<file path="src/rtl/conv_enc_framer_pkg.sv">
// Shared constants and types for the rate-1/2 zero-tail convolutional encoder.
// The code constants are the ones the Viterbi decoder and traceback unit are built against.
package conv_enc_framer_pkg;

  localparam int               K_DEF    = 9;
  localparam int               WD_STATE = K_DEF - 1;
  localparam logic [K_DEF-1:0] G0_DEF   = 9'o561;
  localparam logic [K_DEF-1:0] G1_DEF   = 9'o753;

  typedef enum logic {
    ST_DATA,
    ST_TAIL
  } enc_state_e;

  typedef struct packed {
    logic [1:0] sym;
    logic       first;
    logic       last;
  } sym_word_t;

  // Even parity of a tap-masked shift-register word.
  function automatic logic parity(input logic [31:0] v);
    return ^v;
  endfunction

endpackage

</file>
<file path="src/rtl/conv_enc_framer_if.sv">
// Bit-in / symbol-out stream bundle of the encoder framer.
// The framer is the slave; the bit source and the symbol sink form the master side.
interface conv_enc_framer_if;

  logic       InValid;
  logic       InReady;
  logic       InBit;
  logic       InLast;
  logic       SymValid;
  logic       SymReady;
  logic [1:0] Sym;
  logic       SymFirst;
  logic       SymLast;

  modport master (
    output InValid, InBit, InLast, SymReady,
    input  InReady, SymValid, Sym, SymFirst, SymLast
  );

  modport slave (
    input  InValid, InBit, InLast, SymReady,
    output InReady, SymValid, Sym, SymFirst, SymLast
  );

endinterface

</file>
<file path="src/rtl/conv_enc_framer_core.sv">
// Combinational rate-1/2 symbol computation from the current bit and the shift register.
// Generator bit K-1 taps the current input, bit 0 taps the oldest stored bit.
module conv_enc_framer_core
  import conv_enc_framer_pkg::*;
#(
  parameter int           K  = K_DEF,
  parameter logic [K-1:0] G0 = G0_DEF,
  parameter logic [K-1:0] G1 = G1_DEF
) (
  input  logic         b,
  input  logic [K-2:0] s,
  output logic [1:0]   sym
);

  logic [K-1:0] v;

  assign v   = {b, s};
  assign sym = {parity(32'(v & G1)), parity(32'(v & G0))};

endmodule

</file>
<file path="src/rtl/conv_enc_framer.sv">
// Convolutional encoder framer: encodes a frame of data bits, then appends K-1 zero
// tail bits so the encoder ends every frame in state 0, behind one output register stage.
module conv_enc_framer
  import conv_enc_framer_pkg::*;
#(
  parameter int           K  = K_DEF,
  parameter logic [K-1:0] G0 = G0_DEF,
  parameter logic [K-1:0] G1 = G1_DEF
) (
  input  logic                  CLOCK,
  input  logic                  Reset,
  conv_enc_framer_if.slave      bus,
  output logic [K-2:0]          EncState
);

  localparam int                 WD_TAIL   = (K > 2) ? $clog2(K - 1) : 1;
  localparam logic [WD_TAIL-1:0] TAIL_LAST = WD_TAIL'(K - 2);

  enc_state_e         state;
  enc_state_e         state_nxt;
  logic [K-2:0]       shift_reg;
  logic [WD_TAIL-1:0] tail_cnt;
  logic               first_pending;
  sym_word_t          out_reg;
  logic               sym_valid;

  logic               slot_free;
  logic               in_ready;
  logic               accept;
  logic               tail_step;
  logic               tail_done;
  logic               produce;
  logic               enc_bit;
  logic [1:0]         sym_new;

  // State register
  always_ff @(posedge CLOCK) begin
    // NOTE: sequential state uses <= so every flop samples pre-edge values regardless of statement order.
    if (Reset) state <= ST_DATA;
    else       state <= state_nxt;
  end

  // Next-state logic
  always_comb begin
    // NOTE: the default assignment first covers every path, so no latch is inferred.
    state_nxt = state;
    unique case (state)
      ST_DATA: if (accept && bus.InLast) state_nxt = ST_TAIL;
      ST_TAIL: if (tail_done)            state_nxt = ST_DATA;
    endcase
  end

  // Output / control decode: a slot is free when the output register is empty or draining.
  always_comb begin
    slot_free = !sym_valid || bus.SymReady;
    in_ready  = 1'b0;
    tail_step = 1'b0;
    enc_bit   = 1'b0;
    unique case (state)
      ST_DATA: begin
        in_ready = slot_free;
        enc_bit  = bus.InBit;
      end
      ST_TAIL: tail_step = slot_free;
    endcase
    accept    = bus.InValid && in_ready;
    tail_done = tail_step && (tail_cnt == TAIL_LAST);
    produce   = accept || tail_step;
  end

  conv_enc_framer_core #(
    .K  (K),
    .G0 (G0),
    .G1 (G1)
  ) u_core (
    .b   (enc_bit),
    .s   (shift_reg),
    .sym (sym_new)
  );

  // Encoder shift register, tail counter and frame-start tracking
  always_ff @(posedge CLOCK) begin
    if (Reset) begin
      shift_reg     <= '0;
      tail_cnt      <= '0;
      first_pending <= 1'b1;
    end else begin
      if (produce) shift_reg <= {enc_bit, shift_reg[K-2:1]};

      if (accept && bus.InLast) tail_cnt <= '0;
      else if (tail_step)       tail_cnt <= tail_done ? '0 : tail_cnt + 1'b1;

      if (tail_done)   first_pending <= 1'b1;
      else if (accept) first_pending <= 1'b0;
    end
  end

  // Output register: loads on a new symbol, holds under backpressure, empties on a bare handshake.
  always_ff @(posedge CLOCK) begin
    if (Reset) begin
      out_reg   <= '0;
      sym_valid <= 1'b0;
    end else if (produce) begin
      out_reg   <= '{sym: sym_new, first: first_pending, last: tail_done};
      sym_valid <= 1'b1;
    end else if (bus.SymReady) begin
      sym_valid <= 1'b0;
    end
  end

  assign bus.InReady  = in_ready;
  assign bus.SymValid = sym_valid;
  assign bus.Sym      = out_reg.sym;
  assign bus.SymFirst = out_reg.first;
  assign bus.SymLast  = out_reg.last;
  assign EncState     = shift_reg;

endmodule

</file>
<file path="src/flat_wrapper.sv">
// flat-port wrapper written by rule: the top's interface ports become plain ports
module conv_enc_framer_flat import conv_enc_framer_pkg::*;
#(
  parameter int           K  = K_DEF,
  parameter logic [K-1:0] G0 = G0_DEF,
  parameter logic [K-1:0] G1 = G1_DEF
)
  (CLOCK, Reset, EncState, bus_InValid, bus_InBit, bus_InLast, bus_SymReady, bus_InReady, bus_SymValid, bus_Sym, bus_SymFirst, bus_SymLast);
  conv_enc_framer_if bus_i ();
  input  logic CLOCK;
  input  logic Reset;
  output logic [K-2:0] EncState;
  input wire logic [$bits(bus_i.InValid)-1:0] bus_InValid;
  input wire logic [$bits(bus_i.InBit)-1:0] bus_InBit;
  input wire logic [$bits(bus_i.InLast)-1:0] bus_InLast;
  input wire logic [$bits(bus_i.SymReady)-1:0] bus_SymReady;
  output wire logic [$bits(bus_i.InReady)-1:0] bus_InReady;
  output wire logic [$bits(bus_i.SymValid)-1:0] bus_SymValid;
  output wire logic [$bits(bus_i.Sym)-1:0] bus_Sym;
  output wire logic [$bits(bus_i.SymFirst)-1:0] bus_SymFirst;
  output wire logic [$bits(bus_i.SymLast)-1:0] bus_SymLast;
  assign bus_i.InValid = bus_InValid;
  assign bus_i.InBit = bus_InBit;
  assign bus_i.InLast = bus_InLast;
  assign bus_i.SymReady = bus_SymReady;
  assign bus_InReady = bus_i.InReady;
  assign bus_SymValid = bus_i.SymValid;
  assign bus_Sym = bus_i.Sym;
  assign bus_SymFirst = bus_i.SymFirst;
  assign bus_SymLast = bus_i.SymLast;
  conv_enc_framer #(.K(K), .G0(G0), .G1(G1)) u_core (.CLOCK(CLOCK), .Reset(Reset), .bus(bus_i), .EncState(EncState));
endmodule
</file>
<file path="config.mk">
export PLATFORM = ihp-sg13g2
export DESIGN_NAME = conv_enc_framer_flat
export DESIGN_NICKNAME = d
export VERILOG_FILES = /design/src/rtl/conv_enc_framer_pkg.sv /design/src/rtl/conv_enc_framer_if.sv /design/src/rtl/conv_enc_framer_core.sv /design/src/rtl/conv_enc_framer.sv /design/src/flat_wrapper.sv
export SDC_FILE = /design/constraint.sdc
export NUM_CORES = 1
export LEC_CHECK = 0
export BUFFER_PORTS_ARGS = -buffer_cell sg13g2_buf_2
export CAP_MARGIN = 10
export CELL_PAD_IN_SITES_DETAIL_PLACEMENT = 0
export CELL_PAD_IN_SITES_GLOBAL_PLACEMENT = 1
export CORE_MARGIN = 35
export CORE_UTILIZATION = 38
export CTS_CLUSTER_SIZE = 5
export DETAILED_ROUTE_END_ITERATION = 8
export GPL_TIMING_DRIVEN = 0
export PLACE_DENSITY = 0.85
export SLEW_MARGIN = 40
export SYNTH_ARGS = -nofsm -noshare
export SYNTH_HDL_FRONTEND = slang
export SYNTH_SLANG_ARGS = --single-unit
</file>
<file path="constraint.sdc">
create_clock -name CLOCK -period 0.9 [get_ports CLOCK]
set_input_delay 0.135 -clock CLOCK [delete_from_list [all_inputs] [get_ports CLOCK]]
set_output_delay 0.135 -clock CLOCK [all_outputs]
set_load 0.02 [all_outputs]
</file>
==> results of run 1 <==
## where the power goes
| part | switching (mW) | total [mW] | internal, mW |
|---|---|---|---|
| combinational | 0.104 | 0.218 | 0.114 |
| sequential | 0.0123 | 1.13 | 1.11 |
| clock | 0.184 | 0.314 | 0.130 |
| total | 0.300 | 1.66 | 1.36 |
## worst paths after layout
check	endpoint	slack [ns]	cells after the start
min reg2reg	u_core.bus.Sym[1]	0.31	2
max	u_core.bus.Sym[0]	-0.006	5
max reg2reg	u_core.bus.Sym[0]	-0.006	5
min	u_core.bus.SymValid	0.12	3
## cell usage in the layout (no fill, tap or decap), types with 3 or more instances in the layout
cell      Yosys  routed
inv_1         2       4
buf_1         1       9
nand3b_1      3       3
nand2_1      19      14
nand2_2       0       5
nand2b_1      4       4
nor2_1        5       5
tiehi         1      18
a21oi_1      10       5
dfrbpq_1     18      13
buf_2         2      24
xnor2_1       6       6
dfrbpq_2      0       5
a21oi_2       0       5
buf_8         0       4
## sequential cells by signal (all words and copies together), names as in the netlist
signal	count
u_core.first_pending	1
u_core.state	1
u_core.tail_cnt	3
u_core.bus.SymValid	1
u_core.EncState	8
u_core.bus.SymFirst	1
u_core.bus.SymLast	1
u_core.bus.Sym	2
## what timing repair did
item,CTS,global route
setup endpoints to repair,10,16
resized for setup,9,17
pin swaps,3,7
setup buffers,3,3
hold endpoints to repair,0,0
## worst min-delay path: cells and delay by family
family / cells / cell delay [ns]
AO/OA/AOI/OAI: 1 / 0.05
buffers and inverters: 2 / 0.10
## stage by stage
| step | hold slack (ns) | cells | worst slack, ns |
|---|---|---|---|
| 6_report | 0.1183 | 145 | -0.006188 |
| 5_1_grt | 0.09817 | 145 | -0.07597 |
| 4_1_cts | 0.1107 | 142 | -0.01693 |
| 3_5_place_dp | 0.2910 | 131 | -0.1531 |
| 3_3_place_gp | 0.2872 | 127 | -0.03836 |
| 2_1_floorplan | 0.2383 | 108 | 0.007362 |
## cell type report
class / count / area, µm² / area share
flip-flops and latches: 18 / 890.9 / 0.4075
multi-input cells: 66 / 705.8 / 0.3228
repair buffers: 29 / 315.7 / 0.1444
tie cells: 18 / 130.6 / 0.05975
plain buffers: 4 / 68.95 / 0.03154
clock buffers: 6 / 52.62 / 0.02407
clock inverters: 2 / 10.89 / 0.004979
inverters: 2 / 10.89 / 0.004979
## cells by family after synthesis
| group | after synthesis |
|---|---|
| other cells | 1 |
| compound gates | 15 |
| buf+inv | 6 |
| mux | 2 |
| flops | 18 |
| xor+xnor | 8 |
| simple gates | 41 |
## metal layers
| metal | vias up | share of wire |
|---|---|---|
| Metal3 | 0 | 0.45 |
| Metal4 | 0 | 0 |
| Metal5 | - | 0 |
| Metal1 | 405 | - |
| Metal2 | 302 | 0.55 |
==> flow_summary_export.csv, run 1 <==
group,metric,value,unit
outcome,violations_in_the_final_reports,"negative setup slack",
cells_and_area,finalInstanceArea,2186,µm²
clocking,cts.clk_slew.worst_paths,0.06,ns
clocking,clk-insertion-delay-late,0.19,ns
setup_path,cp-startpoint,"u_core.EncState[6]",
yosys,netlist_top_cells_count,"nand2_1 (19), dfrbpq_1 (18), a21oi_1 (10), xnor2_1 (6), nor2_1 (5)",
yosys,yosys-top-cells-area,"dfrbpq_1 (55%), nand2_1 (8.6%), a21oi_1 (5.7%)",
cells_and_area,final_util,0.5620,
sta,fanout_violations,0,
sta,setup_total_negative_slack,-0.008142,ns
setup_path,critical_path_buf_inv_count,0,
cells_and_area,area_growth,36.93,%
setup_path,worstReg2RegStart,"u_core.EncState[6]",
yosys,postSynth.topFlopCell,"dfrbpq_1",
yosys,postSynthRegisterBits,18,
clocking,cts_num_sinks,18,
die,io_pins,20,
yosys,compound_gate_portion_of_the_synthesized_area,0.08973,
place,finalWeightedCongestion,0.4966,
die,core.rowCount,16,
power,final_total_pwr,1.658,mW
die,tap-cell-count,0,
drt,drt-wirelength-per-cell,21.66,µm
place,placed_area,1925,µm²
cells_and_area,n_antenna_cell,0,
die,fp.dieW,134.8,µm
global_route,grt_pass1_wl,4629,µm
yosys,synth_mux_area_frac,0.02273,
setup_path,critical_path.cell_chain,"xnor2_1 -> xnor2_1 -> xnor2_1 -> mux2_1 -> o21ai_1",
yosys,post-synth-top-area-fraction,0.5523,
drt,wirelength_metal2,1723,µm
place,place_hpwl,2416,µm
sta,final_max_slew_viol_count,0,
global_route,grt_use_metal2,0.05582,
cells_and_area,number_of_fill_cells_in_the_layout,216,
sta,finalSetupViolCount,2,
die,start_util,0.4104,
setup_path,category_of_the_most_critical_setup_path,"reg -> reg",
yosys,synthesis.area_per_instance,17.55,µm²
clocking,ctsLongestPathBuffers,2,
setup_path,critical_path.slowest_cell,"dfrbpq_2",
hold_path,worstHoldPathType,"in -> reg",
global_route,grtUsagemetal4,0,
yosys,synth.yosys.warnings,1,
setup_path,crit_path_max_fanout,2,
drt,drt_pass1_iterations,4,
yosys,yosys.area_share.xor_xnor,0.07273,
cells_and_area,design.final.nets,150,
setup_path,worstSetupEndpointType,"flop",
clocking,cts-root-buf,"buf_2",
sta,max_clock_freq,1.104,GHz
yosys,synth_top_area_cell,"dfrbpq_1",
drt,metal3WireLength,1416,µm
sta,hold_violations,0,
drt,ant_nets,0,
yosys,simple_gate_area_share_of_the_yosys_netlist,0.2261,
drt,routed_wl,3140,µm
global_route,grt-busiest-layer,"Metal2",
drt,route.detailed.drc,0,
sta,timing.final.ws_setup,-0.006188,ns
sta,final_clock_skew,0.01091,ns
die,die_area,18180,µm²
outcome,run_status,"complete, but fails checks",
drt,metal4WireLength,0,µm
drt,num_vias,707,
global_route,metal3_usage,0.04106,
sta,tightest_slew,0.1839,ns
global_route,antenna_found_initial,0,
clocking,cts_hold_buf,0,
power,vdd_ir_drop_max,5.814,mV
setup_path,worst_path_dominant_cell_family,"XOR/XNOR gates",
global_route,grt_util_all_layers,0.02385,
cells_and_area,final_layout_size_suffix_gt1_frac,0.3517,
sta,final_min_period_over_clock_period,1.007,
global_route,grt_remaining_overflow,0,
clocking,htree_levels,2,
sta,unrepaired_setup_endpoints_after_global_routing,"yes",
yosys,postSynthCellCount,91,
die,dieHeight,134.8,µm
yosys,netlist_area,1597,µm²
yosys,synth_sequential_area_ratio,0.5523,
setup_path,start_kind,"flop",
power,power.density_cell_area,758.3,nW/µm²
yosys,synthMostInstantiatedCell,"nand2_1",
drt,drt-vias-per-instance,4.876,
setup_path,crit_path_max_incr_delay,0.20,ns
setup_path,cp_data_required_time,0.96,ns
hold_path,hold_start,"bus_InValid",
yosys,synth.lib_cells_used.distinct,24,
setup_path,arrival,0.96,ns
global_route,grt_pass1_vias,751,
sta,timing.final.crit_period,0.9062,ns
die,core-area,3890,µm²
yosys,dominant_combinational_cell_family_by_area_after_synthesis,"simple AND/OR/NAND/NOR gates",
setup_path,cell_type_with_the_highest_occurrence_count_on_the_critical_path,"xnor2_1",
run,timing.max_cap.violations,0,
clocking,cts_buffers,5,
power,leakagePower,119.4,nW
global_route,grt_max_degree,9,
clocking,tritoncts,"built",
place,placement.io_buffers,19,
drt,drt_iter0_drcs,32,
sta,relative_max_transition_margin,0.9267,
Power figures use the tool's default switching activity.
==> run 2, diff against run 1 <==
ABC_AREA = 1   (was not set)
==> run 2 against run 1 <==
The flow now finishes without violations. Highest routed layer is now Metal4. Sequential share of layout area is 1.1 points higher. Non-clock buffer count shrank 5. Via count grew 7.1%. Worst setup slack gained 0.040 ns. Largest cell class unchanged. Worst hold slack got worse by 0.0097 ns. Die area up 2.0%.
==> flow_summary_export.csv, run 2 <==
group,metric,value,unit
outcome,run_status,"finished, final reports clean",
sta,final_max_slew_viol_count,0,
sta,relative_max_transition_margin,0.9262,
clocking,cts.clk_slew.worst_paths,0.05,ns
cells_and_area,final_layout_size_suffix_gt1_frac,0.2680,
run,timing.max_cap.violations,0,
setup_path,worst_path_dominant_cell_family,"flip-flops",
yosys,postSynth.topFlopCell,"dfrbpq_1",
cells_and_area,layout.cells.most_common_list,"buf_2 (25), tiehi (18), nand2_1 (16), dfrbpq_1 (16), a21oi_1 (14)",
place,place_hpwl,2501,µm
sta,finalSetupViolCount,0,
setup_path,cp_data_required_time,0.76,ns
yosys,synth.lib_cells_used.distinct,20,
sta,timing.final.crit_period,0.8664,ns
die,core.rowCount,16,
place,placed_area,1981,µm²
yosys,dominant_combinational_cell_family_by_area_after_synthesis,"simple AND/OR/NAND/NOR gates",
place,place.detailed.instances,142,
cells_and_area,instances_no_fill,153,
sta,fanout_violations,0,
setup_path,critical_path.slowest_cell,"dfrbpq_2",
setup_path,arrival,0.73,ns
drt,wirelength_metal2,1820,µm
clocking,htree_levels,2,
setup_path,crit_path_max_incr_delay,0.20,ns
setup_path,start_kind,"flop",
yosys,synth.yosys.warnings,1,
yosys,synth_top_area_cell,"dfrbpq_1",
yosys,yosys.area_share.xor_xnor,0.08724,
drt,routed_wl,3146,µm
clocking,clk-insertion-delay-late,0.19,ns
sta,unrepaired_setup_endpoints_after_global_routing,"yes",
power,vdd_ir_drop_max,7.942,mV
die,die_area,18540,µm²
yosys,synth_mux_area_frac,0,
die,core-area,3977,µm²
place,finalWeightedCongestion,0.4836,
setup_path,category_of_the_most_critical_setup_path,"reg -> out",
cells_and_area,n_antenna_cell,0,
cells_and_area,design.final.nets,159,
drt,ant_nets,0,
power,leakagePower,127.5,nW
sta,tightest_slew,0.1851,ns
sta,final_clock_skew,0.004252,ns
drt,metal4WireLength,11,µm
yosys,synthesis.area_per_instance,16.15,µm²
yosys,simple_gate_area_share_of_the_yosys_netlist,0.1690,
yosys,yosys-top-cells-area,"dfrbpq_1 (53%), a21oi_1 (8.2%), nand2_1 (7.4%)",
global_route,grt_pass1_vias,777,
yosys,netlist_top_cells_count,"dfrbpq_1 (18), nand2_1 (17), a21oi_1 (15), inv_1 (11), o21ai_1 (9)",
setup_path,critical_path_buf_inv_count,2,
clocking,cts_num_sinks,18,
yosys,synthMostInstantiatedCell,"dfrbpq_1",
setup_path,reg2reg_setup_slack,0.04,ns
yosys,synth_sequential_area_ratio,0.5300,
global_route,grt_max_degree,9,
clocking,tritoncts,"built",
sta,hold_violations,0,
yosys,postSynthCellCount,103,
die,start_util,0.4183,
cells_and_area,finalInstanceArea,2117,µm²
cells_and_area,area_growth,27.26,%
place,placement.io_buffers,19,
cells_and_area,largest_register_ffs,8,
clocking,cts_hold_buf,0,
drt,route.detailed.drc,0,
yosys,compound_gate_portion_of_the_synthesized_area,0.1396,
die,io_pins,20,
setup_path,critical_path.cell_chain,"nor2b_2 -> buf_1 -> nor2_2 -> buf_2",
power,power.density_cell_area,847.2,nW/µm²
global_route,grt_pass1_wl,4708,µm
cells_and_area,final_common_cell,"buf_2",
drt,drt-vias-per-instance,4.948,
hold_path,worstHoldPathType,"in -> reg",
yosys,post-synth-top-area-fraction,0.5300,
global_route,antenna_found_initial,0,
global_route,grt_remaining_overflow,0,
cells_and_area,number_of_fill_cells_in_the_layout,222,
setup_path,worstSetupEndpointType,"output pin",
drt,drt_iter0_drcs,16,
setup_path,crit_path_max_fanout,3,
clocking,cts-root-buf,"buf_2",
yosys,netlist_area,1664,µm²
drt,drt-wirelength-per-cell,20.56,µm
clocking,cts_buffers,5,
die,tap-cell-count,0,
global_route,grt_util_all_layers,0.02386,
clocking,ctsLongestPathBuffers,2,
drt,drt_pass1_iterations,4,
sta,final_min_period_over_clock_period,0.9626,
yosys,postSynthRegisterBits,18,
drt,num_vias,757,
die,fp.dieW,136.2,µm
sta,max_clock_freq,1.154,GHz
die,dieHeight,136.2,µm
drt,metal3WireLength,1314,µm
run 2: cell count changes after synthesis, moves of 3 or more:
| cell | change |
|---|---|
| o21ai_1 | +7 |
| nand3b_1 | -3 |
| a21oi_1 | +5 |
| nor3_1 | +3 |
| inv_1 | +9 |
run 2: power by group:
part           internal, mW  total (mW)  switching (mW)
combinational         0.142       0.309           0.167
sequential             1.15        1.19          0.0353
clock                 0.117       0.300           0.182
total                  1.41        1.79           0.385
run 2: worst paths after layout:
check                           depth (start not counted)                 start                   to
worst min register to register                          2  u_core.first_pending  u_core.bus.SymFirst
worst max register to register                          7   u_core.bus.SymValid    u_core.bus.Sym[1]
worst max-delay path                                    4   u_core.bus.SymValid          bus_InReady
worst min-delay path                                    2                 Reset         u_core.state
run 2: cells by family (layout without fill, tap and decap cells):
family / count (synthesis) / count (layout)
buffers and inverters: 15 / 48
other: 1 / 18
xor gates and xnor gates: 10 / 10
AOI/OAI and AO/OA: 25 / 25
DFF: 18 / 18
and+or+nand+nor: 34 / 34
run 2: worst register-to-register path, delay by kind of cell (launching register included):
| family | cells | stage delay (ns) |
|---|---|---|
| buffers and inverters | 3 | 0.22 |
| AOI/OAI and AO/OA | 2 | 0.15 |
| DFF | 1 | 0.20 |
| and+or+nand+nor | 2 | 0.18 |
run 2: repair_timing:
action                     in CTS  in global routing
setup buffers                   3                  2
setup endpoints to repair      10                 16
resized for setup               4                  7
pin swaps                       0                  1
run 2: through the flow:
step / utilization / setup slack [ns] / hold WS [ns] / total power, mW / setup TNS (ns)
detailed placement: 0.4982 / -0.1430 / 0.2906 / 1.486 / -0.8408
global placement: 0.4927 / 0.03797 / 0.2773 / 1.477 / 0
global route: 0.5324 / -0.04140 / 0.08639 / 1.876 / -0.2037
finish: 0.5324 / 0.03363 / 0.1086 / 1.794 / 0
floorplan: - / 0.07029 / 0.1877 / 1.389 / 0
CTS: 0.5210 / 0.005310 / 0.09116 / 1.791 / 0
run 2: metal layers:
metal,global-route usage,part of all wire
Metal3,0.03830,0.42
Metal4,0,0.0035
Metal5,0,0
Metal2,0.05932,0.58
run 2: final cells by class:
cell class                      count  area, µm²  share of cell area
Inverter                           13      78.02             0.03685
Timing Repair Buffer               26      257.6              0.1217
Tie cell                           18      130.6             0.06170
Multi-Input combinational cell     69      671.3              0.3171
Sequential cell                    18      885.4              0.4182
Buffer                              2      38.10             0.01799
Clock inverter                      2      10.89            0.005141
Clock buffer                        5      45.36             0.02142
==> run 3, diff against run 2 <==
CORE_UTILIZATION = 42   (was 38)
PLACE_DENSITY = 0.89   (was 0.85)
clock period = 0.8 ns   (was 0.9 ns; I/O delays follow)
==> run 3 against run 2 <==
The flow now finishes with violations (negative setup slack). Power increased by 15%. Combinational power increased by 29%. Final area increased by 7.1%. Register-to-register slack got worse by 0.09 ns. Worst hold slack got worse by 0.0055 ns. Worst setup slack got worse by 0.085 ns. Global-route usage increased by 0.19 points. Count of clock-buffer cells in the layout unchanged. Via count increased by 2.5%. Clock skew increased by 0.0034 ns. Largest power group unchanged.
==> flow_summary_export.csv, run 3 (synthesis results as in run 2) <==
group,metric,value,unit
outcome,run_status,"complete, but fails checks",
outcome,violations_in_the_final_reports,"negative setup slack",
cells_and_area,final_common_cell,"buf_2",
sta,tightest_slew,0.1751,ns
place,setup_slack_placement,-0.2405,ns
clocking,cts_hold_buf,0,
drt,route.detailed.drc,0,
cells_and_area,largest_register_ffs,8,
sta,unrepaired_setup_endpoints_after_global_routing,"yes",
sta,final_max_slew_viol_count,0,
setup_path,start_kind,"flop",
global_route,antenna_found_initial,0,
global_route,grt_remaining_overflow,0,
sta,fanout_violations,0,
drt,routed_wl,3322,µm
die,tap-cell-count,0,
hold_path,worstHoldPathType,"in -> reg",
drt,drt-vias-per-instance,4.911,
power,vdd_ir_drop_max,8.684,mV
die,fp.dieW,132.9,µm
power,power.density_cell_area,911.1,nW/µm²
cells_and_area,n_antenna_cell,0,
sta,relative_max_transition_margin,0.9302,
cells_and_area,design.final.nets,164,
drt,ant_nets,0,
die,core-area,3565,µm²
setup_path,crit_path_max_fanout,8,
power,clock_power_share,0.158,
global_route,grt_pass1_vias,811,
place,placement.io_buffers,19,
setup_path,cp_data_required_time,0.87,ns
setup_path,worstSetupEndpointType,"flop",
power,leakagePower,92.04,nW
power,switching_share_of_power,0.2137,
die,start_util,0.4667,
run,timing.max_cap.violations,0,
sta,setup_total_negative_slack,-0.2399,ns
clocking,cts.clk_slew.worst_paths,0.06,ns
cells_and_area,area_growth,36.31,%
die,die_area,17670,µm²
global_route,grt_max_degree,9,
sta,final_min_period_over_clock_period,1.064,
global_route,grt_pass1_wl,4975,µm
sta,hold_slack,0.1032,ns
die,io_pins,20,
die,dieHeight,132.9,µm
clocking,ctsLongestPathBuffers,2,
die,core.rowCount,15,
drt,drt_pass1_iterations,4,
sta,hold_violations,0,
setup_path,category_of_the_most_critical_setup_path,"reg -> reg",
drt,drt_iter0_drcs,25,
clocking,clk-insertion-delay-late,0.19,ns
place,placed_area,1989,µm²
clocking,cts_buffers,5,
cells_and_area,final_layout_size_suffix_gt1_frac,0.3861,
global_route,grt_util_all_layers,0.02577,
clocking,htree_levels,2,
cells_and_area,finalInstanceArea,2268,µm²
sta,timing.final.crit_period,0.8510,ns
drt,num_vias,776,
sta,final_clock_skew,0.007610,ns
clocking,cts-root-buf,"buf_2",
cells_and_area,final_util,0.6361,
cells_and_area,layout.cells.most_common_list,"buf_2 (26), tiehi (18), inv_1 (12)",
place,place.detailed.instances,142,
sta,timing.final.ws_setup,-0.05097,ns
place,finalWeightedCongestion,0.4706,
drt,drt-wirelength-per-cell,21.03,µm
clocking,tritoncts,"built",
cells_and_area,instances_no_fill,158,
sta,finalSetupViolCount,12,
setup_path,arrival,0.92,ns
clocking,cts_num_sinks,18,
power,pwr-share-seq,0.649,
place,place_hpwl,2505,µm
power,combPwrFrac,0.193,
power,sw_power,0.4416,mW
power,final_total_pwr,2.066,mW
sta,max_clock_freq,1.175,GHz
power,internal-power,1.625,mW
[run 3: cell types whose count changed in the layout (fill, tap and decap cells not counted), moves of 2 or more]
cell	change
nand2_2	+6
buf_16	+2
buf_8	-2
nor3_1	-2
dfrbpq_1	-6
a21oi_2	+3
buf_1	+4
nor3_2	+2
a21oi_1	-3
dfrbpq_2	+6
nand2_1	-6
[run 3: per-layer routing]
metal,up-vias,wire (µm),part of all wire,GRT usage
Metal5,-,0,0,0
Metal4,0,43,0.013,0
Metal3,9,1446,0.44,0.04279
Metal2,333,1833,0.55,0.06223
Metal1,434,-,-,-
[run 3: path summary, 6_finish.rpt]
check                      startpoint                 end  slack (ns)  cells past startpoint
hold reg to reg    u_core.bus.SymLast  u_core.bus.SymLast        0.31                      2
hold / removal                  Reset        u_core.state        0.10                      2
setup / recovery  u_core.bus.SymValid   u_core.bus.Sym[1]       -0.05                      7
setup reg to reg  u_core.bus.SymValid   u_core.bus.Sym[1]       -0.05                      7
[run 3: timing repair]
item	in CTS	in global routing
setup buffers	6	4
cloned	0	0
gates resized for setup	17	12
endpoints found under the setup margin	15	18
pin swaps	2	6
[run 3: cell type report]
type / instances / area, µm²
clock inverter: 2 / 10.89
sequential: 18 / 896.3
timing repair buffer: 31 / 339.3
fill: 202 / 1297
multi-input combinational: 69 / 727.6
clock buffer: 5 / 45.36
inverter: 13 / 79.83
tie: 18 / 130.6
buffer: 2 / 38.10
[run 3: power groups by stage]
stage | combinational, mW | sequential, mW | clock, mW
6_report | 0.400 | 1.34 | 0.326
5_1_grt | 0.440 | 1.34 | 0.372
4_1_cts | 0.386 | 1.34 | 0.340
3_5_place_dp | 0.323 | 1.36 | 0
3_3_place_gp | 0.314 | 1.35 | 0
2_1_floorplan | 0.187 | 1.38 | 0
[run 3: critical path, stage by stage, from the launching register on]
cell and delay, ns:
dfrbpq_2 0.19, nor2b_2 0.09, a21oi_2 0.08, buf_2 0.11, inv_4 0.04, buf_16 0.07, a21oi_2 0.06, nor2b_1 0.09
